## src/rtl/mem_ctrl_pkg.sv

```systemverilog
// Shared types and encodings for the memory-stage controller.
package mem_ctrl_pkg;

    localparam int unsigned XLEN  = 32;
    localparam int unsigned CNT_W = 32;

    // RISC-V load/store funct3 encodings
    localparam logic [2:0] F3_B  = 3'b000;
    localparam logic [2:0] F3_H  = 3'b001;
    localparam logic [2:0] F3_W  = 3'b010;
    localparam logic [2:0] F3_BU = 3'b100;
    localparam logic [2:0] F3_HU = 3'b101;

    typedef enum logic [1:0] {
        S_IDLE = 2'd0,
        S_REQ  = 2'd1,
        S_RSP  = 2'd2,
        S_DONE = 2'd3
    } state_e;

endpackage

```

## src/rtl/lsu_align.sv

```systemverilog
// Byte-lane steering for stores, lane extract/extension for loads, and
// detection of misaligned or unsupported accesses.
module lsu_align
    import mem_ctrl_pkg::*;
(
    input  logic            is_read,
    input  logic            is_write,
    input  logic [2:0]      funct3,
    input  logic [1:0]      addr_lo,
    input  logic [XLEN-1:0] wdata,
    input  logic [XLEN-1:0] rdata,
    output logic [3:0]      be,
    output logic [XLEN-1:0] wdata_rep,
    output logic [XLEN-1:0] load_data,
    output logic            bad
);

    logic [XLEN-1:0] shifted;

    // Byte enables follow the access size; store data replicated across lanes
    always_comb begin
        be        = 4'b0000;
        wdata_rep = '0;
        case (funct3[1:0])
            2'b00: begin
                be        = 4'b0001 << addr_lo;
                wdata_rep = {4{wdata[7:0]}};
            end
            2'b01: begin
                be        = 4'b0011 << {addr_lo[1], 1'b0};
                wdata_rep = {2{wdata[15:0]}};
            end
            2'b10: begin
                be        = 4'b1111;
                wdata_rep = wdata;
            end
            default: begin
                be        = 4'b0000;
                wdata_rep = '0;
            end
        endcase
    end

    // Move the addressed lane down to bit 0, then sign or zero extend
    always_comb begin
        shifted   = rdata >> {addr_lo, 3'b000};
        load_data = '0;
        case (funct3)
            F3_B:    load_data = {{24{shifted[7]}}, shifted[7:0]};
            F3_BU:   load_data = {24'b0, shifted[7:0]};
            F3_H:    load_data = {{16{shifted[15]}}, shifted[15:0]};
            F3_HU:   load_data = {16'b0, shifted[15:0]};
            F3_W:    load_data = rdata;
            default: load_data = '0;
        endcase
    end

    // Conflicting op, reserved funct3, unsigned store, or misaligned address
    always_comb begin
        bad = 1'b0;
        if (is_read && is_write)
            bad = 1'b1;
        if (funct3 == 3'b011 || funct3 == 3'b110 || funct3 == 3'b111)
            bad = 1'b1;
        if (is_write && (funct3 > F3_W))
            bad = 1'b1;
        if ((funct3[1:0] == 2'b01) && addr_lo[0])
            bad = 1'b1;
        if ((funct3 == F3_W) && (addr_lo != 2'b00))
            bad = 1'b1;
    end

endmodule

```

## src/rtl/mem_stage_ctrl.sv

```systemverilog
// MEM-stage controller: drives the data-memory req/gnt/rvalid handshake,
// stalls upstream while an access is outstanding and feeds MEM/WB.
module mem_stage_ctrl
    import mem_ctrl_pkg::*;
#(
    parameter int unsigned TIMEOUT_CYCLES = 255
) (
    input  logic        clk,
    input  logic        reset,
    input  logic        ex_valid,
    input  logic        ex_mem_read,
    input  logic        ex_mem_write,
    input  logic [2:0]  ex_funct3,
    input  logic [31:0] ex_addr,
    input  logic [31:0] ex_wdata,
    input  logic [4:0]  ex_rd,
    input  logic        ex_reg_write,
    input  logic        ex_mem_to_reg,
    output logic        dmem_req,
    output logic        dmem_we,
    output logic [31:0] dmem_addr,
    output logic [3:0]  dmem_be,
    output logic [31:0] dmem_wdata,
    input  logic        dmem_gnt,
    input  logic        dmem_rvalid,
    input  logic [31:0] dmem_rdata,
    output logic        mem_stall,
    output logic [31:0] wb_mem_r_data,
    output logic [31:0] wb_alu_result,
    output logic [4:0]  wb_rd,
    output logic        wb_reg_write,
    output logic        wb_mem_to_reg,
    output logic        addr_err,
    output logic        bus_err
);

    state_e          state_q, state_d;
    logic [CNT_W-1:0] cnt_q, cnt_d, cnt_inc;
    logic [XLEN-1:0] rdata_q, rdata_d;
    logic            to_q, to_d;
    logic            mem_op, expired;
    logic [3:0]      lsu_be;
    logic [XLEN-1:0] lsu_wdata, lsu_load;
    logic            lsu_bad;

    lsu_align u_align (
        .is_read   (ex_mem_read),
        .is_write  (ex_mem_write),
        .funct3    (ex_funct3),
        .addr_lo   (ex_addr[1:0]),
        .wdata     (ex_wdata),
        .rdata     (dmem_rdata),
        .be        (lsu_be),
        .wdata_rep (lsu_wdata),
        .load_data (lsu_load),
        .bad       (lsu_bad)
    );

    assign mem_op  = ex_valid & (ex_mem_read | ex_mem_write);
    assign cnt_inc = cnt_q + CNT_W'(1);
    assign expired = (TIMEOUT_CYCLES != 0) && (cnt_inc >= CNT_W'(TIMEOUT_CYCLES));

    // State, wait counter, captured load data and timeout flag
    always_ff @(posedge clk or posedge reset) begin
        if (reset) begin
            state_q <= S_IDLE;
            cnt_q   <= '0;
            rdata_q <= '0;
            to_q    <= 1'b0;
        end else begin
            state_q <= state_d;
            cnt_q   <= cnt_d;
            rdata_q <= rdata_d;
            to_q    <= to_d;
        end
    end

    // Next-state and all combinational outputs
    always_comb begin
        state_d       = state_q;
        cnt_d         = cnt_q;
        rdata_d       = rdata_q;
        to_d          = to_q;
        dmem_req      = 1'b0;
        dmem_we       = 1'b0;
        dmem_addr     = '0;
        dmem_be       = 4'b0000;
        dmem_wdata    = '0;
        mem_stall     = 1'b0;
        addr_err      = 1'b0;
        bus_err       = 1'b0;
        wb_reg_write  = 1'b0;
        wb_mem_r_data = rdata_q;
        wb_alu_result = ex_addr;
        wb_rd         = ex_rd;
        wb_mem_to_reg = ex_mem_to_reg;

        case (state_q)
            S_IDLE: begin
                cnt_d = '0;
                to_d  = 1'b0;
                if (!mem_op) begin
                    wb_reg_write = ex_valid & ex_reg_write;
                end else if (lsu_bad) begin
                    addr_err = 1'b1;
                end else begin
                    dmem_req   = 1'b1;
                    dmem_we    = ex_mem_write;
                    dmem_addr  = {ex_addr[31:2], 2'b00};
                    dmem_be    = lsu_be;
                    dmem_wdata = ex_mem_write ? lsu_wdata : '0;
                    mem_stall  = 1'b1;
                    rdata_d    = '0;
                    if (dmem_gnt)
                        state_d = ex_mem_write ? S_DONE : S_RSP;
                    else
                        state_d = S_REQ;
                end
            end

            S_REQ: begin
                dmem_req   = 1'b1;
                dmem_we    = ex_mem_write;
                dmem_addr  = {ex_addr[31:2], 2'b00};
                dmem_be    = lsu_be;
                dmem_wdata = ex_mem_write ? lsu_wdata : '0;
                mem_stall  = 1'b1;
                cnt_d      = cnt_inc;
                if (dmem_gnt) begin
                    state_d = ex_mem_write ? S_DONE : S_RSP;
                end else if (expired) begin
                    bus_err = 1'b1;
                    to_d    = 1'b1;
                    state_d = S_DONE;
                end
            end

            S_RSP: begin
                mem_stall = 1'b1;
                cnt_d     = cnt_inc;
                if (dmem_rvalid) begin
                    rdata_d = lsu_load;
                    state_d = S_DONE;
                end else if (expired) begin
                    bus_err = 1'b1;
                    to_d    = 1'b1;
                    state_d = S_DONE;
                end
            end

            S_DONE: begin
                wb_reg_write = ex_valid & ex_reg_write & ~to_q;
                rdata_d      = '0;
                cnt_d        = '0;
                to_d         = 1'b0;
                state_d      = S_IDLE;
            end

            default: state_d = S_IDLE;
        endcase
    end

endmodule

```

## config.mk

```make
export PLATFORM = ihp-sg13g2
export DESIGN_NAME = mem_stage_ctrl
export DESIGN_NICKNAME = d
export VERILOG_FILES = /design/src/rtl/mem_ctrl_pkg.sv /design/src/rtl/lsu_align.sv /design/src/rtl/mem_stage_ctrl.sv
export SDC_FILE = /design/constraint.sdc
export NUM_CORES = 1
export LEC_CHECK = 0
export CORE_MARGIN = 20
export CORE_UTILIZATION = 40
export DETAILED_ROUTE_END_ITERATION = 12
export DONT_BUFFER_PORTS = 1
export PLACE_DENSITY = 0.51
export SLEW_MARGIN = 20
export SYNTH_ARGS = -nofsm -noshare
export SYNTH_HDL_FRONTEND = slang
export SYNTH_SLANG_ARGS = --single-unit
```

## constraint.sdc

```tcl
create_clock -name clk -period 4.6 [get_ports clk]
set_input_delay 0.46 -clock clk [delete_from_list [all_inputs] [get_ports clk]]
set_output_delay 0.46 -clock clk [all_outputs]
set_load 0.02 [all_outputs]
```

## ihp-sg13g2_excerpts/config.mk

```make
# From ihp-sg13g2/config.mk (excerpt)
# The design's config.mk overrides what is set with ?=.
export DONT_USE_CELLS += \
sg13g2_lgcp_1 \
sg13g2_sighold \
sg13g2_slgcp_1 \
sg13g2_dfrbp_2
export IO_PLACER_V ?= Metal2
export IO_PLACER_H ?= Metal3
export CORE_MARGIN ?= 17.5
export PLACE_DENSITY ?= 0.65
export MIN_ROUTING_LAYER    ?= Metal2
export MAX_ROUTING_LAYER    ?= Metal5
```

## ihp-sg13g2_excerpts/tech.lef

```lef
# From ihp-sg13g2/lef/sg13g2_tech.lef (excerpt)
LAYER Metal1
  TYPE ROUTING ;
  DIRECTION HORIZONTAL ;
  PITCH 0.42 ;
  WIDTH 0.16 ;
END Metal1
LAYER Metal2
  TYPE ROUTING ;
  DIRECTION VERTICAL ;
  PITCH 0.48 ;
  WIDTH 0.20 ;
END Metal2
LAYER Metal3
  TYPE ROUTING ;
  DIRECTION HORIZONTAL ;
  PITCH 0.42 ;
  WIDTH 0.20 ;
END Metal3
LAYER Metal4
  TYPE ROUTING ;
  DIRECTION VERTICAL ;
  PITCH 0.48 ;
  WIDTH 0.20 ;
END Metal4
LAYER Metal5
  TYPE ROUTING ;
  DIRECTION HORIZONTAL ;
  PITCH 0.42 ;
  WIDTH 0.20 ;
END Metal5
# From ihp-sg13g2/lef/sg13g2_stdcell.lef (excerpt)
SITE CoreSite
  CLASS CORE ;
  SIZE 0.48 BY 3.78 ;
END CoreSite
```

## ihp-sg13g2_excerpts/setRC.tcl

```tcl
# From ihp-sg13g2/setRC.tcl (excerpt)
# kohm/um and pF/um, for estimates until the routed wires are extracted.
set_layer_rc -layer Metal2 -resistance 2.53519E-03 -capacitance 1.69121E-04
set_layer_rc -layer Metal3 -resistance 1.54329E-03 -capacitance 1.82832E-04
set_layer_rc -layer Metal4 -resistance 6.31424E-04 -capacitance 1.66454E-04
set_layer_rc -layer Metal5 -resistance 6.84051E-04 -capacitance 8.57431E-05
set_wire_rc -signal -resistance 2.07259E-03 -capacitance 1.73072E-04
set_wire_rc -clock -resistance 2.48603E-03 -capacitance 1.44812E-04
```

## ihp-sg13g2_excerpts/cells.lib

```liberty
/* Excerpt of the cell library that the flow read, with its values unchanged. Cells: for some kinds
   of gate, the type with the most total area after synthesis (run 1). Some cells of the worst setup
   path after layout (run 1) are included. Some of that path's arcs have their delay table, with
   only the index points near the path's slews and loads. Of an arc's conditions, only those that
   set its delay on the path are kept. Further tables are examples, with their first few index
   points only. Everything else is left out. */
/* ihp-sg13g2/lib/sg13g2_stdcell_typ_1p20V_25C.lib */
library (sg13g2_stdcell_typ_1p20V_25C) {
  delay_model : table_lookup;
  capacitive_load_unit (1,pf);
  leakage_power_unit : "1pW";
  time_unit : "1ns";
  voltage_unit : "1V";
  input_threshold_pct_fall : 50;
  input_threshold_pct_rise : 50;
  nom_temperature : 25;
  nom_voltage : 1.2;
  output_threshold_pct_fall : 50;
  output_threshold_pct_rise : 50;
  slew_lower_threshold_pct_fall : 20;
  slew_lower_threshold_pct_rise : 20;
  slew_upper_threshold_pct_fall : 80;
  slew_upper_threshold_pct_rise : 80;
  operating_conditions (sg13g2_stdcell_typ_1p20V_25C) {
    process : 1;
    temperature : 25;
    voltage : 1.2;
  }
  power_lut_template (POWER_7x7ds1) {
    variable_1 : input_transition_time;
    variable_2 : total_output_net_capacitance;
  }
  lu_table_template (TIMING_DELAY_7x7ds1) {
    variable_1 : input_net_transition;
    variable_2 : total_output_net_capacitance;
  }
  power_lut_template (passive_POWER_7x1ds1) {
    variable_1 : input_transition_time;
  }
  cell (sg13g2_a21oi_1) {
    area : 9.072;
    cell_leakage_power : 114.477;
    pin (Y) {
      direction : "output";
      function : "!((A1*A2)+B1)";
    }
    pin (A1) {
      direction : "input";
      capacitance : 0.00301392;
    }
    pin (A2) {
      direction : "input";
      capacitance : 0.00304949;
    }
    pin (B1) {
      direction : "input";
      capacitance : 0.00287829;
    }
  }
  cell (sg13g2_a221oi_1) {
    area : 14.5152;
    pin (Y) {
      direction : "output";
      function : "!((A1*A2)+(B1*B2)+C1)";
      timing () {
        related_pin : "B1";
        timing_sense : negative_unate;
        timing_type : combinational;
        when : "(A1 * !A2 * B2 * !C1)";
        cell_rise (TIMING_DELAY_7x7ds1) {
          index_1 ("0.0966, 0.174, 0.3294");
          index_2 ("0.001, 0.0234");
          values ( \
            "0.122105, 0.32595", \
            "0.141586, 0.351917", \
            "0.169938, 0.40228" \
          );
        }
      }
    }
    pin (A1) {
      direction : "input";
      capacitance : 0.00296655;
    }
    pin (A2) {
      direction : "input";
      capacitance : 0.00300247;
    }
    pin (B1) {
      direction : "input";
      capacitance : 0.00292453;
    }
    pin (B2) {
      direction : "input";
      capacitance : 0.00302059;
    }
    pin (C1) {
      direction : "input";
      capacitance : 0.0028559;
    }
  }
  cell (sg13g2_a22oi_1) {
    area : 10.8486;
    pin (Y) {
      direction : "output";
      function : "!((A1*A2)+(B1*B2))";
      timing () {
        related_pin : "A2";
        timing_sense : negative_unate;
        timing_type : combinational;
        when : "(A1 * B1)";
        cell_fall (TIMING_DELAY_7x7ds1) {
          index_1 ("0.0966, 0.174, 0.3294");
          index_2 ("0.001, 0.0234, 0.039");
          values ( \
            "0.0785711, 0.180684, 0.24529", \
            "0.0991092, 0.213344, 0.280313", \
            "0.128457, 0.267354, 0.341973" \
          );
        }
      }
    }
    pin (A1) {
      direction : "input";
      capacitance : 0.00310361;
    }
    pin (A2) {
      direction : "input";
      capacitance : 0.00309569;
    }
    pin (B1) {
      direction : "input";
      capacitance : 0.00303787;
    }
    pin (B2) {
      direction : "input";
      capacitance : 0.00301539;
    }
  }
  cell (sg13g2_buf_1) {
    area : 7.2576;
    cell_leakage_power : 110.317;
    pin (X) {
      direction : "output";
      function : "A";
      timing () {
        related_pin : "A";
        timing_sense : positive_unate;
        timing_type : combinational;
        cell_rise (TIMING_DELAY_7x7ds1) {
          index_1 ("0.0966, 0.174, 0.3294");
          index_2 ("0.0234, 0.039");
          values ( \
            "0.149228, 0.192875", \
            "0.170779, 0.214343", \
            "0.202704, 0.246186" \
          );
        }
      }
      internal_power () {
        related_pin : "A";
        rise_power (POWER_7x7ds1) {
          index_1 ("0.0186, 0.0966, 0.174");
          index_2 ("0.001, 0.0234, 0.039");
          values ( \
            "0.00571442, 0.00612442, 0.00611389", \
            "0.00544305, 0.00577911, 0.00585591", \
            "0.00548104, 0.00572757, 0.00573619" \
          );
        }
      }
    }
    pin (A) {
      direction : "input";
      capacitance : 0.00226339;
    }
  }
  cell (sg13g2_dfrbpq_1) {
    area : 48.9888;
    cell_leakage_power : 510.516;
    pin (Q) {
      direction : "output";
      function : "IQ";
      timing () {
        related_pin : "CLK";
        timing_sense : non_unate;
        timing_type : rising_edge;
        cell_rise (TIMING_DELAY_7x7ds1) {
          index_1 ("0.0186, 0.0966");
          index_2 ("0.001, 0.0234, 0.039");
          values ( \
            "0.156312, 0.221556, 0.264872", \
            "0.193883, 0.259702, 0.303134" \
          );
        }
      }
    }
    pin (CLK) {
      direction : "input";
      capacitance : 0.00276968;
      internal_power () {
        rise_power (passive_POWER_7x1ds1) {
          index_1 ("0.0186, 0.0966");
          values ( \
            "0.0110468, 0.0106605" \
          );
        }
      }
    }
    pin (D) {
      direction : "input";
      capacitance : 0.00141962;
    }
    pin (RESET_B) {
      direction : "input";
      capacitance : 0.00508666;
    }
    ff (IQ,IQN) {
      clear : "RESET_B'";
      clocked_on : "CLK";
      next_state : "D";
    }
  }
  cell (sg13g2_nand2_1) {
    area : 7.2576;
    cell_leakage_power : 81.2456;
    pin (Y) {
      direction : "output";
      function : "!(A*B)";
    }
    pin (A) {
      direction : "input";
      capacitance : 0.00288593;
    }
    pin (B) {
      direction : "input";
      capacitance : 0.00297812;
    }
  }
  cell (sg13g2_nand3_1) {
    area : 9.072;
    pin (Y) {
      direction : "output";
      function : "!(A*B*C)";
      timing () {
        related_pin : "A";
        timing_sense : negative_unate;
        timing_type : combinational;
        cell_fall (TIMING_DELAY_7x7ds1) {
          index_1 ("0.0966, 0.174");
          index_2 ("0.001, 0.0234, 0.039");
          values ( \
            "0.0694206, 0.217081, 0.310674", \
            "0.0856332, 0.252329, 0.347774" \
          );
        }
      }
    }
    pin (A) {
      direction : "input";
      capacitance : 0.00287977;
    }
    pin (B) {
      direction : "input";
      capacitance : 0.00300949;
    }
    pin (C) {
      direction : "input";
      capacitance : 0.00297917;
    }
  }
  cell (sg13g2_nand4_1) {
    area : 10.8864;
    pin (Y) {
      direction : "output";
      function : "!(A*B*C*D)";
      timing () {
        related_pin : "D";
        timing_sense : negative_unate;
        timing_type : combinational;
        cell_fall (TIMING_DELAY_7x7ds1) {
          index_1 ("0.0186, 0.0966, 0.174, 0.3294");
          index_2 ("0.001, 0.0234, 0.039");
          values ( \
            "0.0829563, 0.26089, 0.383439", \
            "0.108794, 0.289985, 0.412895", \
            "0.1265, 0.313436, 0.436884", \
            "0.15249, 0.354015, 0.480567" \
          );
        }
      }
    }
    pin (A) {
      direction : "input";
      capacitance : 0.00287103;
    }
    pin (B) {
      direction : "input";
      capacitance : 0.00301034;
    }
    pin (C) {
      direction : "input";
      capacitance : 0.00302907;
    }
    pin (D) {
      direction : "input";
      capacitance : 0.00299934;
    }
  }
  cell (sg13g2_nor2_1) {
    area : 7.2576;
    cell_leakage_power : 82.9235;
    pin (Y) {
      direction : "output";
      function : "!(A+B)";
    }
    pin (A) {
      direction : "input";
      capacitance : 0.00304068;
    }
    pin (B) {
      direction : "input";
      capacitance : 0.00291906;
    }
  }
  cell (sg13g2_nor4_2) {
    area : 21.7728;
    pin (Y) {
      direction : "output";
      function : "!(A+B+C+D)";
      timing () {
        related_pin : "B";
        timing_sense : negative_unate;
        timing_type : combinational;
        cell_rise (TIMING_DELAY_7x7ds1) {
          index_1 ("0.0966, 0.174, 0.3294, 0.6408");
          index_2 ("0.001, 0.0468, 0.078");
          values ( \
            "0.131772, 0.407908, 0.592791", \
            "0.148284, 0.429142, 0.614416", \
            "0.171035, 0.469407, 0.655678", \
            "0.198486, 0.541047, 0.735455" \
          );
        }
      }
    }
    pin (A) {
      direction : "input";
      capacitance : 0.00575888;
    }
    pin (B) {
      direction : "input";
      capacitance : 0.00571716;
    }
    pin (C) {
      direction : "input";
      capacitance : 0.00567206;
    }
    pin (D) {
      direction : "input";
      capacitance : 0.00553397;
    }
  }
}
```

**The excerpt's cells in the synthesized netlist (run 1)**

Cells by type:

| library cell | count | area (um^2) |
|---|---|---|
| dfrbpq_1 | 67 | 3282.2 |
| buf_1 | 88 | 638.7 |
| nand2_1 | 88 | 638.7 |
| a21oi_1 | 56 | 508.0 |
| nor2_1 | 60 | 435.5 |
| a22oi_1 | 27 | 292.9 |
| nand4_1 | 10 | 108.9 |
| nand3_1 | 11 | 99.8 |
| nor4_2 | 1 | 21.8 |
| a221oi_1 | 1 | 14.5 |
| other types (20) | 201 | 2240.8 |
| total | 610 | 8281.7 |

**Slew, load and delay along the final worst setup path (run 1)**

Extracted parasitics: loads include the wires, and delays are computed at the effective capacitance, not at the whole load.

- Path kind: register to output
- Launch clock arrival: 0.2859 ns

Arc by arc:

| library cell | pins | edges | input wire delay (ns) | input slew (ns) | load (pF) | arc delay (ns) | output arrival (ns) |
|---|---|---|---|---|---|---|---|
| dfrbpq_1 | CLK to Q | rise to rise | 0.0000 | 0.0271 | 0.0257 | 0.2319 | 0.5178 |
| nand4_1 | D to Y | rise to fall | 0.0004 | 0.1102 | 0.0189 | 0.2574 | 0.7756 |
| nor4_2 | B to Y | fall to rise | 0.0002 | 0.2396 | 0.0191 | 0.2718 | 1.0476 |
| buf_1 | A to X | rise to rise | 0.0002 | 0.2257 | 0.0256 | 0.1873 | 1.2351 |
| nand3_1 | A to Y | rise to fall | 0.0003 | 0.1114 | 0.0167 | 0.1786 | 1.4140 |
| a221oi_1 | B1 to Y | fall to rise | 0.0002 | 0.1652 | 0.0216 | 0.3320 | 1.7462 |
| a22oi_1 | A2 to Y | rise to fall | 0.0003 | 0.3242 | 0.0299 | 0.2960 | 2.0425 |

- Arrival: 2.0434 ns
- Required time: 4.1400 ns
- Slack: 2.0966 ns

==> impl_metrics.tcl, run 1 <==
set metrics [dict create \
    clkTransAtPathRegs_ns 0.03 \
    drv_fanout 1 \
    min_path_type "in2reg" \
    drt_pass1_iterations 4 \
    tap_cells 0 \
    cp.arrival_ns 2.04 \
    grt_pass1_vias 4115 \
    cts_root_buf "buf_8" \
    rsz0062_at_grt "no" \
    post_drt_wl_per_cell_um 35.7 \
    design_area_um2 8780 \
    grt.total_usage 0.0828 \
    via_count 4092 \
    dieWidth_um 184 \
    initial_core_util 0.413 \
    antenna_found_initial 0 \
    drv_slew 0 \
    drtIter0Drc 215 \
    ios 257 \
    cts_made_buffers 17 \
    cts_sinks 67 \
    drc_errors 0 \
    wirelength_mm 21.3 \
    rows 37 \
    nFillCells 1223 \
    diodes 0 \
    max_slew_margin 0.854 \
    ys_seq_elements 67 \
    critPathRequiredTime_ns 4.14 \
    nets 699 \
    cts_resized 0 \
    period_share 0.544 \
    cp_slowest_cell "a221oi_1" \
    gp_congestion 0.581 \
    ys_seq_area_frac 0.396 \
    cts_tree "done" \
    grt_pass1_wl_mm 31.2 \
    core-area_um2 20100 \
    die_h_um 184 \
    yosys.area.top_type "dfrbpq_1" \
    synth_area_leaders "dfrbpq_1, buf_1, nand2_1" \
    cpPeakStageDelay_ns 0.33 \
    drive_gt1_frac 0.0302 \
    io_buffers 0 \
    worstSkewPairLatency_ns 0.29 \
    synth_top_cell_area_share 0.396 \
    dpl_cell_area_um2 7960 \
    overflow 0 \
    critPathCaptureType "output pin" \
    fmax_mhz 399 \
    crit_path_start_kind "flip-flop" \
    post-cts-setup-buffers 0 \
    area_delta_synth_final_pct 6.02 \
    ys_warn_count 1 \
    setup-violations-final 0 \
    drtAntennaViolNets 0 \
    synth_area_per_cell_um2 13.6 \
    p_per_area_nw_per_um2 250 \
    vias_per_cell 6.85 \
    crit_fanout 6 \
    path_cells "nand4_1 -> nor4_2 -> buf_1 -> nand3_1 -> a221oi_1 -> a22oi_1" \
    yosysUniqueCellTypes 30 \
    final_cells 597 \
    post-dp-hpwl_mm 17.9 \
    peakVddDrop_mv 2.52 \
    grt_max_degree 23 \
    dp.cells 567 \
    fin_crit_ns 2.50 \
    multi_input_area_um2 4270 \
    status "complete, but fails checks" \
    cts_buffer_depth 2 \
    drv_cap 0 \
    cts.hold.buffers_added 0 \
    crit_type "reg2out" \
    seq_area_um2 3280 \
    htreeDepth 4 \
    hold_viol 0 \
    power_mw 2.19 \
    die-area_um2 33800 \
    p_leak_nw 752 \
    syn_area_um2 8280 \
    fin_skew_ns 0.00471 \
    netlist_instances 610 \
    hold_ws_ns 0.315 \
    worst_pin_slew_ns 0.367 \
    violations "max-fanout violations" \
    tns_ns 0 \
]
==> routing by layer <==
metal   wire length [um]  vias to the layer above  track usage
Metal1                 -                     2037            -
Metal2             11600                     1988        0.211
Metal3              9360                       67        0.130
Metal4               401                        0     0.000134
Metal5                 0                        -            0
==> flip-flops by register name, indices dropped and copies added (netlist names) <==
name	cells
to_q	1
state_q	2
wb_mem_r_data	32
cnt_q	32
==> layout by cell type, fill, tap and decap left out <==
master     n
a221oi_1   1
buf_8      1
or2_1      1
tielo      2
xnor2_1   14
dfrbpq_1  67
xor2_1    17
mux4_1     1
nor4_2     1
inv_1     25
a22oi_1   27
o21ai_1   48
nand2_1   88
nor4_1     6
nand3_1   11
buf_16    16
and3_1    10
mux2_1    17
and2_1    46
nor2_1    60
nand4_1   10
nand3b_1   2
nand2b_1   2
or4_1      1
nor2b_1    5
a21oi_1   56
nor3_1     6
buf_1     46
a21o_1     5
and4_1     5
==> where the power goes <==
group / total (mW) / internal (mW) / switching, mW
logic: 0.395 / 0.111 / 0.283
registers: 1.05 / 0.942 / 0.107
clock network: 0.749 / 0.528 / 0.220
==> layout make-up <==
type,count,share of cell area
multi-input cells,440,0.486
flip-flops and latches,67,0.374
clock buffers,17,0.0853
repair buffers,46,0.0380
clock inverters,13,0.00806
inverters,12,0.00744
tie cells,2,0.00165
==> critical path: cells and delay by family (launching register included) <==
family,cells,cell delay [ns]
AOI/OAI and AO/OA,2,0.63
buffers and inverters,1,0.19
DFF,1,0.23
and+or+nand+nor,3,0.71
==> path summary, 6_finish.rpt <==
path,startpoint,to,slack (ns),cells past startpoint
max reg2reg,cnt_q[2],to_q,2.72,7
max,cnt_q[2],bus_err,2.10,6
min,dmem_rdata[1],wb_mem_r_data[1],0.31,2
max in group asynchronous,reset,wb_mem_r_data[2],3.22,5
min reg2reg,cnt_q[0],cnt_q[0],0.33,1
min in group asynchronous,reset,cnt_q[16],0.47,1
==> cells in the mapped netlist <==
master,n
or4_1,1
buf_2,1
xnor2_1,14
dfrbpq_1,67
buf_1,88
nor3_1,6
mux4_1,1
nor4_2,1
nand4_1,10
nand2b_1,2
nor4_1,6
and4_1,5
nor2b_1,5
or2_1,1
a221oi_1,1
and3_1,10
and2_1,46
inv_1,12
o21ai_1,48
mux2_1,17
nand2_1,88
nand3b_1,2
nor2_1,60
a21o_1,5
a22oi_1,27
xor2_1,17
tielo,1
a21oi_1,56
nand3_1,11
buf_4,1
==> metrics by stage <==
step,setup WS (ns),util
finish,2.10,0.437
global route,1.92,0.437
CTS,2.06,0.437
detailed placement,2.30,0.397
global placement,2.32,0.397
floorplan,2.44,-
==> logic make-up after synthesis <==
family,Yosys count,share of synthesized area
mux,18,0.0418
xor+xnor,31,0.0543
flops,67,0.396
buf+inv,102,0.0879
other cells,1,0.000876
compound gates,137,0.159
simple gates,254,0.260
No activity file was read; power rests on OpenSTA's default activity.
==> inputs of run 2 (changes only) <==
Clock period 4.6 ns to 2.65 ns, I/O delays scaled along.
==> run 2 against run 1 <==
Against the previous run: the run still ends with max-fanout violations unresolved; global-route usage is 0.053 points higher; register-to-register slack worse by 1.9 ns; sequential share of layout area hardly changed; first-iteration DRC count is 1.9% higher; final cell count is 0.17% lower; utilization hardly changed; die area stayed put; highest routed layer unchanged.
==> impl_metrics.tcl, run 2 (same netlist as run 1, synthesis figures left out) <==
set metrics [dict create \
    fmax_mhz 434 \
    overflow 0 \
    cts_sinks 67 \
    multi_input_area_um2 4270 \
    drv_slew 0 \
    hold_viol 0 \
    cts.hold.buffers_added 0 \
    crit_path_start_kind "flip-flop" \
    crit_fanout 6 \
    nFillCells 1249 \
    p_leak_nw 742 \
    final_cell_mix "nand2_1, dfrbpq_1, nor2_1, a21oi_1, o21ai_1" \
    cts_made_buffers 17 \
    io_buffers 0 \
    fin_ws_ns 0.346 \
    critPathRequiredTime_ns 2.38 \
    setup-violations-final 0 \
    clkTransAtPathRegs_ns 0.03 \
    post-cts-setup-buffers 0 \
    worst_pin_slew_ns 0.372 \
    p_per_area_nw_per_um2 434 \
    area_delta_synth_final_pct 5.94 \
    grt_pass1_vias 4187 \
    post-dp-hpwl_mm 18.0 \
    dieWidth_um 184 \
    core-area_um2 20100 \
    grt_max_degree 23 \
    via_count 4174 \
    vias_per_cell 7.00 \
    critPathCaptureType "output pin" \
    drv_cap 0 \
    tns_ns 0 \
    die_h_um 184 \
    htreeDepth 4 \
    min_path_type "in2reg" \
    diodes 0 \
    period_share 0.869 \
    crit_type "reg2out" \
    ios 257 \
    drt_pass1_iterations 4 \
    final_common_cell "nand2_1" \
    worstSkewPairLatency_ns 0.29 \
    pre_cts_ws_ns 0.577 \
    tap_cells 0 \
    rows 37 \
    antenna_found_initial 0 \
    die-area_um2 33800 \
    status "complete, but fails checks" \
    post_drt_wl_per_cell_um 36.1 \
    drv_fanout 1 \
    cts_buffer_depth 2 \
    drc_errors 0 \
    gp_congestion 0.579 \
    grt.total_usage 0.0833 \
    seq_area_um2 3280 \
    cts_tree "done" \
    cp.arrival_ns 2.04 \
    nets 698 \
    max_slew_margin 0.852 \
    cts_root_buf "buf_8" \
    drtIter0Drc 219 \
    fin_crit_ns 2.30 \
    peakVddDrop_mv 4.87 \
    rsz0062_at_grt "no" \
    grt_pass1_wl_mm 31.3 \
    cts_resized 0 \
    drtAntennaViolNets 0 \
    drive_gt1_frac 0.0302 \
    wirelength_mm 21.5 \
    initial_core_util 0.413 \
    violations "max-fanout violations" \
    fin_skew_ns 0.00307 \
]
==> run 2: power by group <==
group          switching [mW]  internal, mW
logic                   0.497         0.193
clock network           0.383         0.916
registers               0.186          1.64
total                    1.07          2.74
==> run 2: per-layer routing <==
layer	wire [um]	vias to the layer above	track usage	share of wire
Metal1	-	2038	-	-
Metal2	11500	2048	0.207	0.53
Metal3	9640	88	0.134	0.45
Metal4	381	0	0.00121	0.018
Metal5	0	-	0	0
==> run 2: area by class of cell <==
class | count | share of cell area
Timing Repair Buffer | 45 | 0.0372
Tie cell | 2 | 0.00165
Sequential cell | 67 | 0.374
Multi-Input combinational cell | 440 | 0.486
Clock buffer | 17 | 0.0854
Clock inverter | 13 | 0.00806
Inverter | 12 | 0.00744
==> run 2: critical path, cell delays in order, from the launching register on <==
cell and delay, ns:
dfrbpq_1 0.23, nand4_1 0.26, nor4_2 0.37, buf_1 0.19, buf_1 0.15, a21o_1 0.13, a221oi_1 0.14, a22oi_1 0.28
==> run 2: per-stage QoR <==
stage	util	area (um2)	power [mW]	std cells	hold slack, ns
after detailed placement	0.396	7950	2.54	566	0.324
after global routing	0.437	8770	3.97	596	0.112
final	0.437	8770	3.81	596	0.121
after global placement	0.396	7950	2.53	566	0.314
after CTS	0.437	8770	3.85	596	0.0995
after floorplan	-	8290	2.38	611	0.307
==> run 2: final timing paths <==
kind | to | slack, ns | startpoint | cells past startpoint
max | bus_err | 0.35 | cnt_q[2] | 7
min | wb_mem_r_data[6] | 0.12 | dmem_rdata[6] | 2
max reg2reg | to_q | 0.80 | cnt_q[2] | 6
min reg2reg | cnt_q[0] | 0.33 | cnt_q[0] | 1
max in group asynchronous | wb_mem_r_data[6] | 1.78 | reset | 4
min in group asynchronous | wb_mem_r_data[16] | 0.28 | reset | 1
==> inputs of run 3 (changes only) <==
Settings changed: CORE_UTILIZATION 40 to 50, PLACE_DENSITY 0.51 to 0.63.
==> run 3 against run 2 <==
Against the previous run: the flow still finishes with violations (max-fanout violations); non-clock buffer count did not move; utilization rose by 8.9 points; largest cell class unchanged; critical endpoint unchanged; critical path type unchanged; combinational power fell by 0.7%; via count fell by 1.6%; fmax rose by 4.2%.
==> impl_metrics.tcl, run 3 (same netlist as run 1, synthesis figures left out) <==
set metrics [dict create \
    cts_buffer_depth 2 \
    gp_congestion 0.597 \
    post-dp-hpwl_mm 17.5 \
    die_h_um 169 \
    cts_sinks 67 \
    drtAntennaViolNets 0 \
    cp_slowest_cell "a221oi_1" \
    grt_pass1_wl_mm 30.5 \
    rr_worst_depth 6 \
    grt_pass1_vias 3973 \
    reg2reg_from "cnt_q[0]" \
    grt.total_usage 0.0974 \
    dpl_cell_area_um2 7950 \
    overflow 0 \
    holdPathStages 2 \
    cts_made_buffers 17 \
    setup-violations-final 0 \
    metal4_usage 0.000161 \
    drive_gt1_frac 0.0302 \
    diodes 0 \
    nets 698 \
    cts.hold.buffers_added 0 \
    io_buffers 0 \
    crit_path_start_kind "flip-flop" \
    cp_top_family "simple AND/OR/NAND/NOR gates" \
    wirelength_mm 20.8 \
    min_from "dmem_rdata[0]" \
    critPathBufInv 0 \
    worstSkewPairLatency_ns 0.33 \
    crit_fanout 6 \
    r2r_slack_ns 0.92 \
    final_util 0.527 \
    ios 257 \
    final_cells 596 \
    cts_resized 0 \
    antenna_found_initial 0 \
    violations "max-fanout violations" \
    fin_ws_ns 0.439 \
    drv_fanout 1 \
    hold_end "wb_mem_r_data[0]" \
    hold_viol 0 \
    rsz0062_at_grt "no" \
    core-area_um2 16000 \
    path_cells "nand4_1 -> nor4_2 -> nand3_1 -> a221oi_1 -> a22oi_1" \
    tap_cells 0 \
    critPathRequiredTime_ns 2.38 \
    rows 33 \
    dieWidth_um 169 \
    grt_max_degree 23 \
    period_share 0.835 \
    cp.arrival_ns 1.95 \
    p_per_area_nw_per_um2 389 \
    max_slew_margin 0.871 \
    via_count 4106 \
    cts_root_buf "buf_4" \
    fmax_mhz 452 \
    final_cell_mix "nand2_1, dfrbpq_1, nor2_1, a21oi_1, o21ai_1" \
    area_delta_synth_final_pct 1.62 \
    post_drt_wl_per_cell_um 35.0 \
    vias_per_cell 6.89 \
    cp.depth 5 \
    htreeDepth 4 \
    post-cts-setup-buffers 0 \
    use_metal2 0.255 \
    fin_crit_ns 2.21 \
    status "complete, but fails checks" \
    tns_ns 0 \
    cts_tree "done" \
    gr-max-usage-layer "Metal2" \
    peakVddDrop_mv 7.64 \
    dp.cells 566 \
    drt_pass1_iterations 4 \
    min_path_type "in2reg" \
    power_mw 3.27 \
    drc_errors 0 \
    hold_ws_ns 0.0769 \
    design_area_um2 8420 \
    metal3_usage 0.148 \
    timing.rr.end "to_q" \
    initial_core_util 0.518 \
    cpPeakStageDelay_ns 0.31 \
    worst_pin_slew_ns 0.323 \
    drv_cap 0 \
    pre_cts_ws_ns 0.588 \
    drv_slew 0 \
    die-area_um2 28500 \
    final_common_cell "nand2_1" \
    drtIter0Drc 257 \
    crit_type "reg2out" \
    critPathCaptureType "output pin" \
    p_leak_nw 502 \
    clkTransAtPathRegs_ns 0.03 \
    fin_skew_ns 0.00446 \
]
-- run 3: cell count changes in the layout (fill, tap and decap cells not counted) --
| cell | change |
|---|---|
| buf_16 | -16 |
| buf_4 | +1 |
| buf_8 | +15 |
-- run 3: cell type report --
class | count | area, um2
inverter | 12 | 65.3
tie | 2 | 14.5
clock buffer | 17 | 392
sequential | 67 | 3280
fill | 946 | 7570
timing repair buffer | 45 | 327
clock inverter | 13 | 70.8
multi-input combinational | 440 | 4270
-- run 3: worst max path at each step --
stage | slack, ns | start | to
2_1_floorplan | 0.88 | ex_funct3[0] | dmem_wdata[30]
3_3_place_gp | 0.65 | ex_funct3[0] | dmem_addr[4]
3_5_place_dp | 0.59 | ex_funct3[0] | dmem_addr[4]
4_1_cts | 0.40 | cnt_q[0] | bus_err
5_1_grt | 0.23 | cnt_q[0] | bus_err
6_report | 0.44 | cnt_q[0] | bus_err
-- run 3: power breakdown --
part	internal [mW]	total, mW	switching, mW
Clock	0.469	0.770	0.301
Sequential	1.63	1.82	0.184
Combinational	0.191	0.685	0.494
Total	2.29	3.27	0.978
-- run 3: metal layers --
metal / vias to the layer above / routed length [um]
Metal5: - / 59
Metal4: 8 / 831
Metal3: 138 / 8870
Metal2: 1938 / 11100
Metal1: 2022 / -
